**src/rtl/ssp_apb_if.sv**
```systemverilog
// APB register block for a PL022-style SSP: control/prescale/interrupt/DMA
// registers, TX and RX FIFOs, PrimeCell ID words and an internal loopback
// path that moves TX entries to RX in place of a serial engine.
module ssp_apb_if #(
  parameter int unsigned FIFO_DEPTH = 8,
  parameter int unsigned RT_TIMEOUT = 32
) (
  input  logic        PCLK,
  input  logic        PRESET,
  input  logic        PSEL,
  input  logic        PENABLE,
  input  logic        PWRITE,
  input  logic [9:0]  PADDR,
  input  logic [15:0] PWDATA,
  output logic [15:0] PRDATA,
  output logic        SSPRXINTR,
  output logic        SSPTXINTR,
  output logic        SSPRORINTR,
  output logic        SSPRTINTR,
  output logic        SSPINTR
);

  localparam int unsigned AW = $clog2(FIFO_DEPTH);
  localparam int unsigned CW = AW + 1;
  localparam int unsigned TW = $clog2(RT_TIMEOUT + 1);

  logic [15:0]   cr0;
  logic [3:0]    cr1;
  logic [7:0]    cpsr;
  logic [3:0]    imsc;
  logic [1:0]    dmacr;
  logic          ris_ror;
  logic          ris_rt;

  logic [15:0]   tx_mem [FIFO_DEPTH];
  logic [15:0]   rx_mem [FIFO_DEPTH];
  logic [AW-1:0] tx_wp, tx_rp, rx_wp, rx_rp;
  logic [CW-1:0] tx_cnt, rx_cnt;
  logic [TW-1:0] rt_cnt;

  logic          wr_en, rd_en;
  logic          tx_empty, tx_full, rx_empty, rx_full;
  logic          tx_push, tx_pop, rx_push, rx_pop;
  logic          xfer, overrun, rx_idle, rt_hit;
  logic          icr_ror, icr_rt;
  logic [15:0]   dss_mask;
  logic [4:0]    sr;
  logic [3:0]    ris, mis;

  assign wr_en    = PSEL & PENABLE & PWRITE;
  assign rd_en    = PSEL & PENABLE & ~PWRITE;

  assign tx_empty = (tx_cnt == '0);
  assign tx_full  = (tx_cnt == CW'(FIFO_DEPTH));
  assign rx_empty = (rx_cnt == '0);
  assign rx_full  = (rx_cnt == CW'(FIFO_DEPTH));

  // Loopback: a TX entry leaves every cycle while enabled; it lands in RX
  // unless RX is full, in which case it is discarded and flagged as overrun.
  assign xfer     = cr1[1] & cr1[0] & ~tx_empty;
  assign tx_pop   = xfer;
  assign rx_push  = xfer & ~rx_full;
  assign overrun  = xfer & rx_full;
  assign tx_push  = wr_en & (PADDR == 10'h002) & ~tx_full;
  assign rx_pop   = rd_en & (PADDR == 10'h002) & ~rx_empty;

  assign icr_ror  = wr_en & (PADDR == 10'h008) & PWDATA[0];
  assign icr_rt   = wr_en & (PADDR == 10'h008) & PWDATA[1];

  assign rx_idle  = ~rx_empty & ~rx_push & ~rx_pop;
  assign rt_hit   = rx_idle & (rt_cnt == TW'(RT_TIMEOUT - 1));

  assign sr  = {cr1[1] & ~tx_empty, rx_full, ~rx_empty, ~tx_full, tx_empty};
  assign ris = {(tx_cnt <= CW'(FIFO_DEPTH / 2)), (rx_cnt >= CW'(FIFO_DEPTH / 2)),
                ris_rt, ris_ror};
  assign mis = ris & imsc;

  assign SSPRORINTR = mis[0];
  assign SSPRTINTR  = mis[1];
  assign SSPRXINTR  = mis[2];
  assign SSPTXINTR  = mis[3];
  assign SSPINTR    = |mis;

  // Data-size mask: keep the low DSS+1 bits of a pushed word.
  always_comb begin
    dss_mask = '0;
    for (int unsigned i = 0; i < 16; i++) begin
      dss_mask[i] = (i <= 32'(cr0[3:0]));
    end
  end

  // Control and configuration register writes.
  always_ff @(posedge PCLK) begin
    if (PRESET) begin
      cr0   <= '0;
      cr1   <= '0;
      cpsr  <= '0;
      imsc  <= '0;
      dmacr <= '0;
    end else if (wr_en) begin
      case (PADDR)
        10'h000: cr0   <= PWDATA;
        10'h001: cr1   <= PWDATA[3:0];
        10'h004: cpsr  <= {PWDATA[7:1], 1'b0};
        10'h005: imsc  <= PWDATA[3:0];
        10'h009: dmacr <= PWDATA[1:0];
        default: ;
      endcase
    end
  end

  // FIFO storage; contents are don't-care while the matching count is zero.
  always_ff @(posedge PCLK) begin
    if (tx_push) tx_mem[tx_wp] <= PWDATA & dss_mask;
    if (rx_push) rx_mem[rx_wp] <= tx_mem[tx_rp];
  end

  // FIFO pointers and occupancy; a simultaneous push and pop leaves the count unchanged.
  always_ff @(posedge PCLK) begin
    if (PRESET) begin
      tx_wp  <= '0;
      tx_rp  <= '0;
      tx_cnt <= '0;
      rx_wp  <= '0;
      rx_rp  <= '0;
      rx_cnt <= '0;
    end else begin
      if (tx_push) tx_wp <= tx_wp + 1'b1;
      if (tx_pop)  tx_rp <= tx_rp + 1'b1;
      if (rx_push) rx_wp <= rx_wp + 1'b1;
      if (rx_pop)  rx_rp <= rx_rp + 1'b1;
      case ({tx_push, tx_pop})
        2'b10:   tx_cnt <= tx_cnt + 1'b1;
        2'b01:   tx_cnt <= tx_cnt - 1'b1;
        default: ;
      endcase
      case ({rx_push, rx_pop})
        2'b10:   rx_cnt <= rx_cnt + 1'b1;
        2'b01:   rx_cnt <= rx_cnt - 1'b1;
        default: ;
      endcase
    end
  end

  // Raw interrupt flags and RX idle timer. RT fires on the step into the
  // timeout value, so clearing it via ICR while still idle does not re-fire.
  always_ff @(posedge PCLK) begin
    if (PRESET) begin
      rt_cnt  <= '0;
      ris_rt  <= 1'b0;
      ris_ror <= 1'b0;
    end else begin
      if (!rx_idle)                          rt_cnt <= '0;
      else if (rt_cnt != TW'(RT_TIMEOUT))    rt_cnt <= rt_cnt + 1'b1;

      if (rt_hit)                            ris_rt <= 1'b1;
      else if (rx_empty || icr_rt)           ris_rt <= 1'b0;

      if (overrun)                           ris_ror <= 1'b1;
      else if (icr_ror)                      ris_ror <= 1'b0;
    end
  end

  // Combinational read mux; driven only during a read selection.
  always_comb begin
    PRDATA = '0;
    if (PSEL && !PWRITE) begin
      case (PADDR)
        10'h000: PRDATA = cr0;
        10'h001: PRDATA = {12'h000, cr1};
        10'h002: PRDATA = rx_empty ? 16'h0000 : rx_mem[rx_rp];
        10'h003: PRDATA = {11'h000, sr};
        10'h004: PRDATA = {8'h00, cpsr};
        10'h005: PRDATA = {12'h000, imsc};
        10'h006: PRDATA = {12'h000, ris};
        10'h007: PRDATA = {12'h000, mis};
        10'h009: PRDATA = {14'h0000, dmacr};
        10'h3F8: PRDATA = 16'h0022;
        10'h3F9: PRDATA = 16'h0010;
        10'h3FA: PRDATA = 16'h0034;
        10'h3FB: PRDATA = 16'h0000;
        10'h3FC: PRDATA = 16'h000D;
        10'h3FD: PRDATA = 16'h00F0;
        10'h3FE: PRDATA = 16'h0005;
        10'h3FF: PRDATA = 16'h00B1;
        default: PRDATA = '0;
      endcase
    end
  end

endmodule

```
**config.mk**
```make
export PLATFORM = ihp-sg13g2
export DESIGN_NAME = ssp_apb_if
export DESIGN_NICKNAME = d
export VERILOG_FILES = /design/src/rtl/ssp_apb_if.sv
export SDC_FILE = /design/constraint.sdc
export NUM_CORES = 1
export LEC_CHECK = 0
export ABC_AREA = 0
export BUFFER_PORTS_ARGS = -buffer_cell sg13g2_buf_2
export CAP_MARGIN = 20
export CORE_ASPECT_RATIO = 0.8
export CORE_MARGIN = 18
export CORE_UTILIZATION = 50
export CTS_CLUSTER_SIZE = 8
export DETAILED_ROUTE_END_ITERATION = 10
export PLACE_DENSITY = 0.77
export SLEW_MARGIN = 20
export SYNTH_ARGS = -nofsm -noshare
export SYNTH_HDL_FRONTEND = slang
export SYNTH_SLANG_ARGS = --single-unit
```
**constraint.sdc**
```tcl
create_clock -name PCLK -period 2.2 [get_ports PCLK]
set_input_delay 0.11 -clock PCLK [delete_from_list [all_inputs] [get_ports PCLK]]
set_output_delay 0.11 -clock PCLK [all_outputs]
set_load 0.01 [all_outputs]
```
==> flow_summary.json, run 1 <==
{
  "status": "finished clean",
  "synth_cell_types": 37,
  "grt_max_degree": 9,
  "setup_viol": 0,
  "cts_made_buffers": 50,
  "max_freq_mhz": 500,
  "final.setup_skew_ns": 0.00938,
  "path_cells": "buf_4 -> buf_1 -> mux4_1 -> mux2_1 -> nand2_1 -> a21oi_1 -> buf_2",
  "grt_pass1_wl_um": 87200,
  "yosysSeqAreaShare": 0.557,
  "grt_setup_unrepaired": "false",
  "wl_per_cell_um": 28.9,
  "die_area_um2": 75400,
  "layout_commonest_cell": "nand2_1",
  "syn_area_per_cell_um2": 18.8,
  "cp-end-kind": "output port",
  "grt_pass1_vias": 12415,
  "num_vias": 12064,
  "ys_seq_elements": 323,
  "muxShareOfSynthArea": 0.111,
  "drive_gt1_frac": 0.0676,
  "post-route-min-period_ns": 2.00,
  "post_cts_resized": 0,
  "cp.required_ns": 2.09,
  "io-pin-count": 52,
  "final_nets": 1993,
  "arrival_ns": 1.89,
  "diodes": 0,
  "clock_tree.root_cell": "buf_8",
  "wl_um": 56800,
  "clk_path_buf_depth": 3,
  "clk_pin_slew_ns": 0.03,
  "ys_warn_count": 1,
  "synth_comb_area_leader": "simple AND/OR/NAND/NOR gates",
  "cap_violations": 0,
  "synth_compound_area_frac": 0.116,
  "critPathBufInv": 3,
  "drt_iter0_markers": 653,
  "place_inst": 1901,
  "fin_total_pwr_mw": 13.4,
  "core_area_um2": 56300,
  "crit_path_start_kind": "register",
  "grt.overflow.total": 0,
  "critPathTopFamily": "buffers and inverters",
  "drv_fanout": 0,
  "die_height_um": 249,
  "numClockSinks": 323,
  "stdcell_count": 1968,
  "via_per_inst": 6.13,
  "first_pass_iters": 5,
  "synth-simple-area-share": 0.160,
  "post-cts-setup-buffers": 0,
  "synthXorXnorAreaFrac": 0.00920,
  "vdd_drop_max_uv": 8270,
  "setup_tns_ns": 0,
  "die_w_um": 302,
  "crit_fanout": 7,
  "antenna_found_initial": 0,
  "grtUsageTotal": 0.0974,
  "start_util": 0.505,
  "finalMaxSlewViolations": 0,
  "synthCells": 1513,
  "hold_violations": 0,
  "place.gp.congestion": 0.493,
  "p_leak_nw": 1610,
  "drc_errors": 0,
  "critPathMaxStageDelay_ns": 0.33,
  "nWellTaps": 0,
  "slowest_stage": "dfrbpq_1",
  "htree_levels": 3,
  "worstMarginPinSlew_ns": 0.698,
  "slew_headroom": 0.722,
  "p_per_area_nw_per_um2": 397,
  "layout_common_cells": "326 x nand2_1, 323 x dfrbpq_1, 323 x tiehi",
  "io_buffers": 51,
  "finalCritPeriodShare": 0.909,
  "hpwl_um": 43900,
  "clk_latency_ns": 0.32,
  "worstSetupPathType": "reg -> out",
  "rows": 56,
  "synthToLayoutAreaGrowth_pct": 18.8,
  "synth_area_um2": 28400,
  "cts_tree": "built",
  "drt.antenna.violating_nets": 0,
  "hp-class": "in -> reg"
}
stage by stage:
step	hold slack, ns	util	instance area (um^2)	setup slack (ns)
6_report	0.0130	0.600	33700	0.200
5_1_grt	0.000812	0.600	33700	0.0512
4_1_cts	0.000163	0.599	33700	0.175
3_5_place_dp	0.276	0.554	31200	0.329
3_3_place_gp	0.270	0.554	31200	0.373
2_1_floorplan	0.216	-	30700	0.799
worst reg2reg max path: stages (launching register included):
cell      delay (ns)
dfrbpq_1        0.25
nor3_1          0.11
a221oi_1        0.53
nand4_1         0.52
buf_1           0.24
o21ai_1         0.12
layout make-up:
class                           count  area [um^2]
Clock buffer                       58         2430
Fill cell                        2772        22500
Inverter                           13         72.6
Multi-Input combinational cell   1030        11300
Sequential cell                   323        15800
Tie cell                          323         2340
Timing Repair Buffer              221         1810
report_power, final:
group	switching, mW	internal [mW]	total, mW
clock	1.74	3.52	5.26
combinational	0.138	0.0388	0.177
sequential	0.0000624	7.95	7.95
metal layers:
metal / routed length, um / track usage / up-vias / share of wire
Metal1: - / - / 6149 / -
Metal2: 28900 / 0.235 / 5607 / 0.51
Metal3: 25800 / 0.160 / 296 / 0.45
Metal4: 1960 / 0.00184 / 12 / 0.035
Metal5: 201 / 0.00126 / - / 0.0035
registers in the layout, indices dropped and copies added, names as in the netlist, 2 cells and up, named ones only:
register  count
rx_mem      128
tx_mem      128
cr0          16
cpsr          7
rt_cnt        6
cr1           4
imsc          4
rx_cnt        4
tx_cnt        4
rx_rp         3
rx_wp         3
tx_rp         3
tx_wp         3
dmacr         2
logic make-up (layout without fill, tap and decap cells):
kind of cell           count (synthesis)  after routing
buffers and inverters                159            292
XOR/XNOR                              18             18
AND/OR/NAND/NOR                      553            553
flip-flops                           323            323
AO/OA/AOI/OAI                        356            356
other                                  1            323
multiplexers                         103            103
final timing paths:
| path | startpoint | to | slack (ns) | cells after the start |
|---|---|---|---|---|
| worst max-delay path | register | PRDATA[5] | 0.20 | 7 |
| worst min-delay path | PWDATA[10] | cr0[10]$_SDFFE_PP0P_ | 0.01 | 3 |
| worst max register to register | rx_cnt[0]$_SDFFE_PP0P_ | rx_mem[7][2]$_DFFE_PP_ | 0.28 | 5 |
| worst min register to register | rx_mem[7][4]$_DFFE_PP_ | rx_mem[7][4]$_DFFE_PP_ | 0.28 | 2 |
repair_timing:
action	in CTS	in global routing
endpoints found under the setup margin	0	0
hold buffers	7	2
endpoints found under the hold margin	8	2
Yosys cell counts:
cell      instances  area share
nand2_1         326       0.083
dfrbpq_1        323        0.56
o21ai_1         267       0.085
buf_1            97       0.025
a21oi_1          66       0.021
mux4_1           65       0.087
nor2_1           64       0.016
buf_2            39       0.012
mux2_1           38       0.024
nor2b_1          32       0.010
nand4_1          25      0.0096
nand3_1          19      0.0061
nand2b_1         17      0.0054
a22oi_1          16      0.0061
and2_1           12      0.0038
inv_1            12      0.0023
nor3_1           12      0.0038
xnor2_1          11      0.0056
a221oi_1          7      0.0036
nand2_2           7      0.0027
nor4_1            7      0.0027
or2_1             7      0.0022
xor2_1            7      0.0036
buf_4             6      0.0031
and4_1            5      0.0026
nor4_2            5      0.0038
buf_8             4      0.0033
or3_1             4      0.0018
nand3b_1          3      0.0013
or4_1             3      0.0015
and2_2            1     0.00038
and3_1            1     0.00045
inv_2             1     0.00026
nor2b_2           1     0.00045
nor3_2            1     0.00057
or4_2             1     0.00057
tiehi             1     0.00026
Power figures use the tool's default switching activity.
==> run 2: changes to the inputs <==
- clock period: 2.2 -> 2.5 ns (I/O delays scaled with it)
==> run 2 against run 1 <==
Non-clock buffer count shrank 26. Critical path type is now reg -> reg. Sequential share of layout area grew 0.32 points. Flip-flop and latch count did not move. Largest power group unchanged. Worst hold slack improved by 0.015 ns. Combinational power decreased by 13%. Die area unchanged. Final area shrank 0.68%. Sequential power fell by 12%.
==> flow_summary.json, run 2 (synthesis gave the netlist of run 1 again) <==
{
  "die_height_um": 249,
  "critPathTopFamily": "compound AO/OA/AOI/OAI gates",
  "wl_um": 55900,
  "hp-class": "in -> reg",
  "final.setup_skew_ns": 0.0102,
  "p_per_area_nw_per_um2": 353,
  "clock_tree.root_cell": "buf_8",
  "diodes": 0,
  "wl_per_cell_um": 28.8,
  "finalCritPeriodShare": 0.873,
  "hpwl_um": 43000,
  "numClockSinks": 323,
  "grt_setup_unrepaired": "false",
  "drc_errors": 0,
  "hold_violations": 0,
  "top_regs": "rx_mem: 128 flops, tx_mem: 128 flops, cr0: 16 flops",
  "die_w_um": 302,
  "hold_depth": 3,
  "status": "finished clean",
  "cp.required_ns": 2.68,
  "reg2reg_to": "rx_mem[5][13]$_DFFE_PP_",
  "layout_common_cells": "326 x nand2_1, 323 x dfrbpq_1, 323 x tiehi",
  "core_area_um2": 56300,
  "cts_made_buffers": 50,
  "drv_fanout": 0,
  "crit_top_cell": "buf_1",
  "min_to": "cpsr[4]$_SDFFE_PP0P_",
  "first_pass_iters": 4,
  "cap_violations": 0,
  "rr_startpoint": "rx_cnt[0]$_SDFFE_PP0P_",
  "synthToLayoutAreaGrowth_pct": 18.0,
  "num_vias": 12010,
  "via_per_inst": 6.18,
  "finalMaxSlewViolations": 0,
  "drive_gt1_frac": 0.0700,
  "drt.antenna.violating_nets": 0,
  "drt_iter0_markers": 662,
  "final_nets": 1967,
  "max_freq_mhz": 458,
  "cp-end-kind": "register",
  "post_cts_resized": 0,
  "worstSetupPathType": "reg -> reg",
  "worstMarginPinSlew_ns": 0.642,
  "grt_pass1_vias": 12111,
  "grt_max_degree": 9,
  "fin_total_pwr_mw": 11.8,
  "setup_tns_ns": 0,
  "setup_viol": 0,
  "cp.depth": 6,
  "htree_levels": 3,
  "clk_pin_slew_ns": 0.03,
  "rows": 56,
  "critPathMaxStageDelay_ns": 0.55,
  "layout_commonest_cell": "nand2_1",
  "critPathBufInv": 2,
  "ff2ff_setup_slack_ns": 0.32,
  "post-route-min-period_ns": 2.18,
  "arrival_ns": 2.36,
  "worstHoldStart": "PWDATA[4]",
  "nWellTaps": 0,
  "path_cells": "nor3_1 -> a221oi_1 -> buf_1 -> nand4_1 -> buf_1 -> o21ai_1",
  "grt.overflow.total": 0,
  "p_leak_nw": 1620,
  "slowest_stage": "a221oi_1",
  "reg2reg_depth": 6,
  "crit_fanout": 8,
  "io-pin-count": 52,
  "setup_ws_ns": 0.318,
  "grtUsageTotal": 0.0960,
  "slew_headroom": 0.744,
  "antenna_found_initial": 0,
  "grt_pass1_wl_um": 86000,
  "place.gp.congestion": 0.501,
  "clk_path_buf_depth": 3,
  "dpl_worst_slack_ns": 0.413,
  "clk_latency_ns": 0.32,
  "fillers": 2794,
  "start_util": 0.505,
  "cts_tree": "built",
  "io_buffers": 51,
  "die_area_um2": 75400,
  "crit_path_start_kind": "register",
  "vdd_drop_max_uv": 6280
}
run 2: what timing repair did:
| item | in CTS | in global routing |
|---|---|---|
| endpoints found under the hold margin | 4 | 1 |
| setup buffers | 0 | 0 |
| hold buffers | 4 | 1 |
run 2: stage by stage:
stage	hold WS, ns	area (um^2)	utilization	instances
final	0.0275	33500	0.595	1942
after CTS	0.00208	33500	0.595	1941
after global placement	0.271	31000	0.551	1879
after global routing	0.00826	33500	0.595	1942
after floorplan	0.231	30700	-	1835
after detailed placement	0.275	31000	0.551	1879
run 2: layout make-up:
cell class              count  area (um^2)  share of cell area
flip-flops and latches    323        15800               0.472
multi-input cells        1030        11300               0.336
clock buffers              58         2430              0.0726
tie cells                 323         2340              0.0699
repair buffers            195         1580              0.0472
inverters                  13         72.6             0.00217
run 2: worst reg2reg max path: stages (launching register included):
cell and delay [ns]:
dfrbpq_1 0.26, nor3_1 0.16, a221oi_1 0.55, buf_1 0.22, nand4_1 0.47, buf_1 0.26, o21ai_1 0.13
run 2: how the worst max path moves through the flow:
stage | endpoint | startpoint | slack [ns]
floorplan | rx_mem[0][10]$_DFFE_PP_ | register | 1.10
global placement | rx_mem[5][12]$_DFFE_PP_ | rx_cnt[0]$_SDFFE_PP0P_ | 0.50
detailed placement | rx_mem[0][14]$_DFFE_PP_ | rx_cnt[0]$_SDFFE_PP0P_ | 0.41
CTS | PRDATA[13] | register | 0.32
global route | rx_mem[0][14]$_DFFE_PP_ | rx_cnt[0]$_SDFFE_PP0P_ | 0.15
finish | rx_mem[5][13]$_DFFE_PP_ | rx_cnt[0]$_SDFFE_PP0P_ | 0.32
run 2: layer usage:
layer / wire length, um / vias to the layer above / share of wire / GRT usage
Metal5: 41 / - / 0.00073 / 0
Metal4: 1780 / 6 / 0.032 / 0
Metal3: 25600 / 331 / 0.46 / 0.158
Metal2: 28500 / 5569 / 0.51 / 0.235
Metal1: - / 6104 / - / -
run 2: report_power, final:
group          internal, mW  switching (mW)  total, mW
logic                0.0309           0.123      0.154
clock network          3.09            1.57       4.66
registers              7.00       0.0000572       7.00
==> run 3: changes to the inputs <==
==> constraint.sdc (replaced) <==
create_clock -name PCLK -period 2.5 [get_ports PCLK]
set_input_delay 0.5 -clock PCLK [delete_from_list [all_inputs] [get_ports PCLK]]
set_output_delay 0.5 -clock PCLK [all_outputs]
set_load 0.01 [all_outputs]
==> run 3 against run 2 <==
Total power decreased by 0.23%. Register-to-register slack worse by 0.03 ns. Via count rose by 1.4%. Global-route usage up 0.16 points. Combinational power decreased by 5%. Highest routed layer unchanged. Routed wire length is 2.0% higher. Final area up 0.23%. Sequential share of layout area is 0.11 points lower. Non-clock buffer count grew 5. Die area is the same. Largest power group unchanged. Worst hold slack improved by 0.25 ns. Critical path type is now in -> out.
==> flow_summary.json, run 3 (synthesis gave the netlist of run 1 again) <==
{
  "nWellTaps": 0,
  "wl_per_cell_um": 29.3,
  "clk_pin_slew_ns": 0.02,
  "cp.required_ns": 2.00,
  "first_pass_iters": 5,
  "core_area_um2": 56300,
  "dpl_worst_slack_ns": 0.193,
  "wl_metal4_um": 2480,
  "place.gp.congestion": 0.519,
  "layout_common_cells": "326 x nand2_1, 323 x dfrbpq_1, 323 x tiehi",
  "num_vias": 12179,
  "cts_tree": "built",
  "setup_ws_ns": 0.150,
  "metal2_length_um": 28100,
  "cts_hold_buffers": 0,
  "drt.antenna.violating_nets": 0,
  "wl_um": 57000,
  "cts_made_buffers": 50,
  "metal3_length_um": 26400,
  "p_leak_nw": 1610,
  "die_area_um2": 75400,
  "finalCritPeriodShare": 0.940,
  "diodes": 0,
  "crit_path_start_kind": "input pin",
  "hp-class": "reg -> reg",
  "via_per_inst": 6.26,
  "start_util": 0.505,
  "hpwl_um": 43500,
  "worstMarginPinSlew_ns": 0.698,
  "slew_headroom": 0.722,
  "post-route-min-period_ns": 2.35,
  "crit_fanout": 8,
  "final_nets": 1972,
  "rows": 56,
  "die_height_um": 249,
  "worstSetupPathType": "in -> out",
  "final.setup_skew_ns": 0.0120,
  "grt_setup_unrepaired": "false",
  "drv_fanout": 0,
  "htree_levels": 3,
  "numClockSinks": 323,
  "max_freq_mhz": 426,
  "grt_max_degree": 9,
  "clock_tree.root_cell": "buf_8",
  "cp-end-kind": "output port",
  "clk_path_buf_depth": 3,
  "antenna_found_initial": 0,
  "grt_pass1_wl_um": 87600,
  "drc_errors": 0,
  "grt_pass1_vias": 12330,
  "drive_gt1_frac": 0.0781,
  "status": "finished clean",
  "fin_total_pwr_mw": 11.8,
  "setup_viol": 0,
  "fin_util": 0.597,
  "synthToLayoutAreaGrowth_pct": 18.3,
  "top_regs": "rx_mem: 128 flops, tx_mem: 128 flops, cr0: 16 flops",
  "post_cts_resized": 0,
  "cap_violations": 0,
  "io_buffers": 51,
  "vdd_drop_max_uv": 4660,
  "finalMaxSlewViolations": 0,
  "grt.overflow.total": 0,
  "setup_tns_ns": 0,
  "hold_violations": 0,
  "die_w_um": 302,
  "top_layer": "Metal5",
  "drt_iter0_markers": 684,
  "arrival_ns": 1.85,
  "grtUsageTotal": 0.0976,
  "post-cts-setup-buffers": 0,
  "layout_commonest_cell": "nand2_1",
  "clk_latency_ns": 0.32,
  "io-pin-count": 52,
  "p_per_area_nw_per_um2": 351
}
## run 3: stage by stage
step,hold slack (ns),std cells,instance area (um^2)
after floorplan,0.262,1835,30700
after global placement,0.271,1889,31200
after detailed placement,0.275,1889,31200
after CTS,0.283,1947,33600
after global routing,0.290,1947,33600
final,0.281,1947,33600
## run 3: cell type report
type	count	area [um^2]
clock buffer	58	2430
fill	2803	22700
inverter	13	72.6
multi-input combinational	1030	11300
sequential	323	15800
tie	323	2340
timing repair buffer	200	1660
## run 3: routing by layer
layer	global-route usage	up-vias
Metal4	0.00403	13
Metal2	0.231	5694
Metal1	-	6101
Metal3	0.163	371
Metal5	0	-
## run 3: path summary, 6_finish.rpt
path                            slack (ns)  cells past startpoint                       to                   start
worst max-delay path                  0.15                      8               PRDATA[10]                PADDR[1]
worst max register to register        0.29                      5  rx_mem[4][11]$_DFFE_PP_  rx_cnt[0]$_SDFFE_PP0P_
worst min-delay path                  0.28                      2   rx_mem[6][7]$_DFFE_PP_  rx_mem[6][7]$_DFFE_PP_
worst min register to register        0.28                      2   rx_mem[6][7]$_DFFE_PP_  rx_mem[6][7]$_DFFE_PP_
## run 3: worst max-delay path, stage by stage
cell and delay [ns]:
buf_2 0.10, nor2b_1 0.23, and4_1 0.22, nor2b_2 0.24, buf_1 0.25, a22oi_1 0.12
nor2_1 0.08, buf_2 0.10
## run 3: power by group
part           switching [mW]  internal, mW  total, mW
registers           0.0000628          7.00       7.00
logic                   0.120        0.0272      0.147
clock network            1.55          3.09       4.64
total                    1.67          10.1       11.8
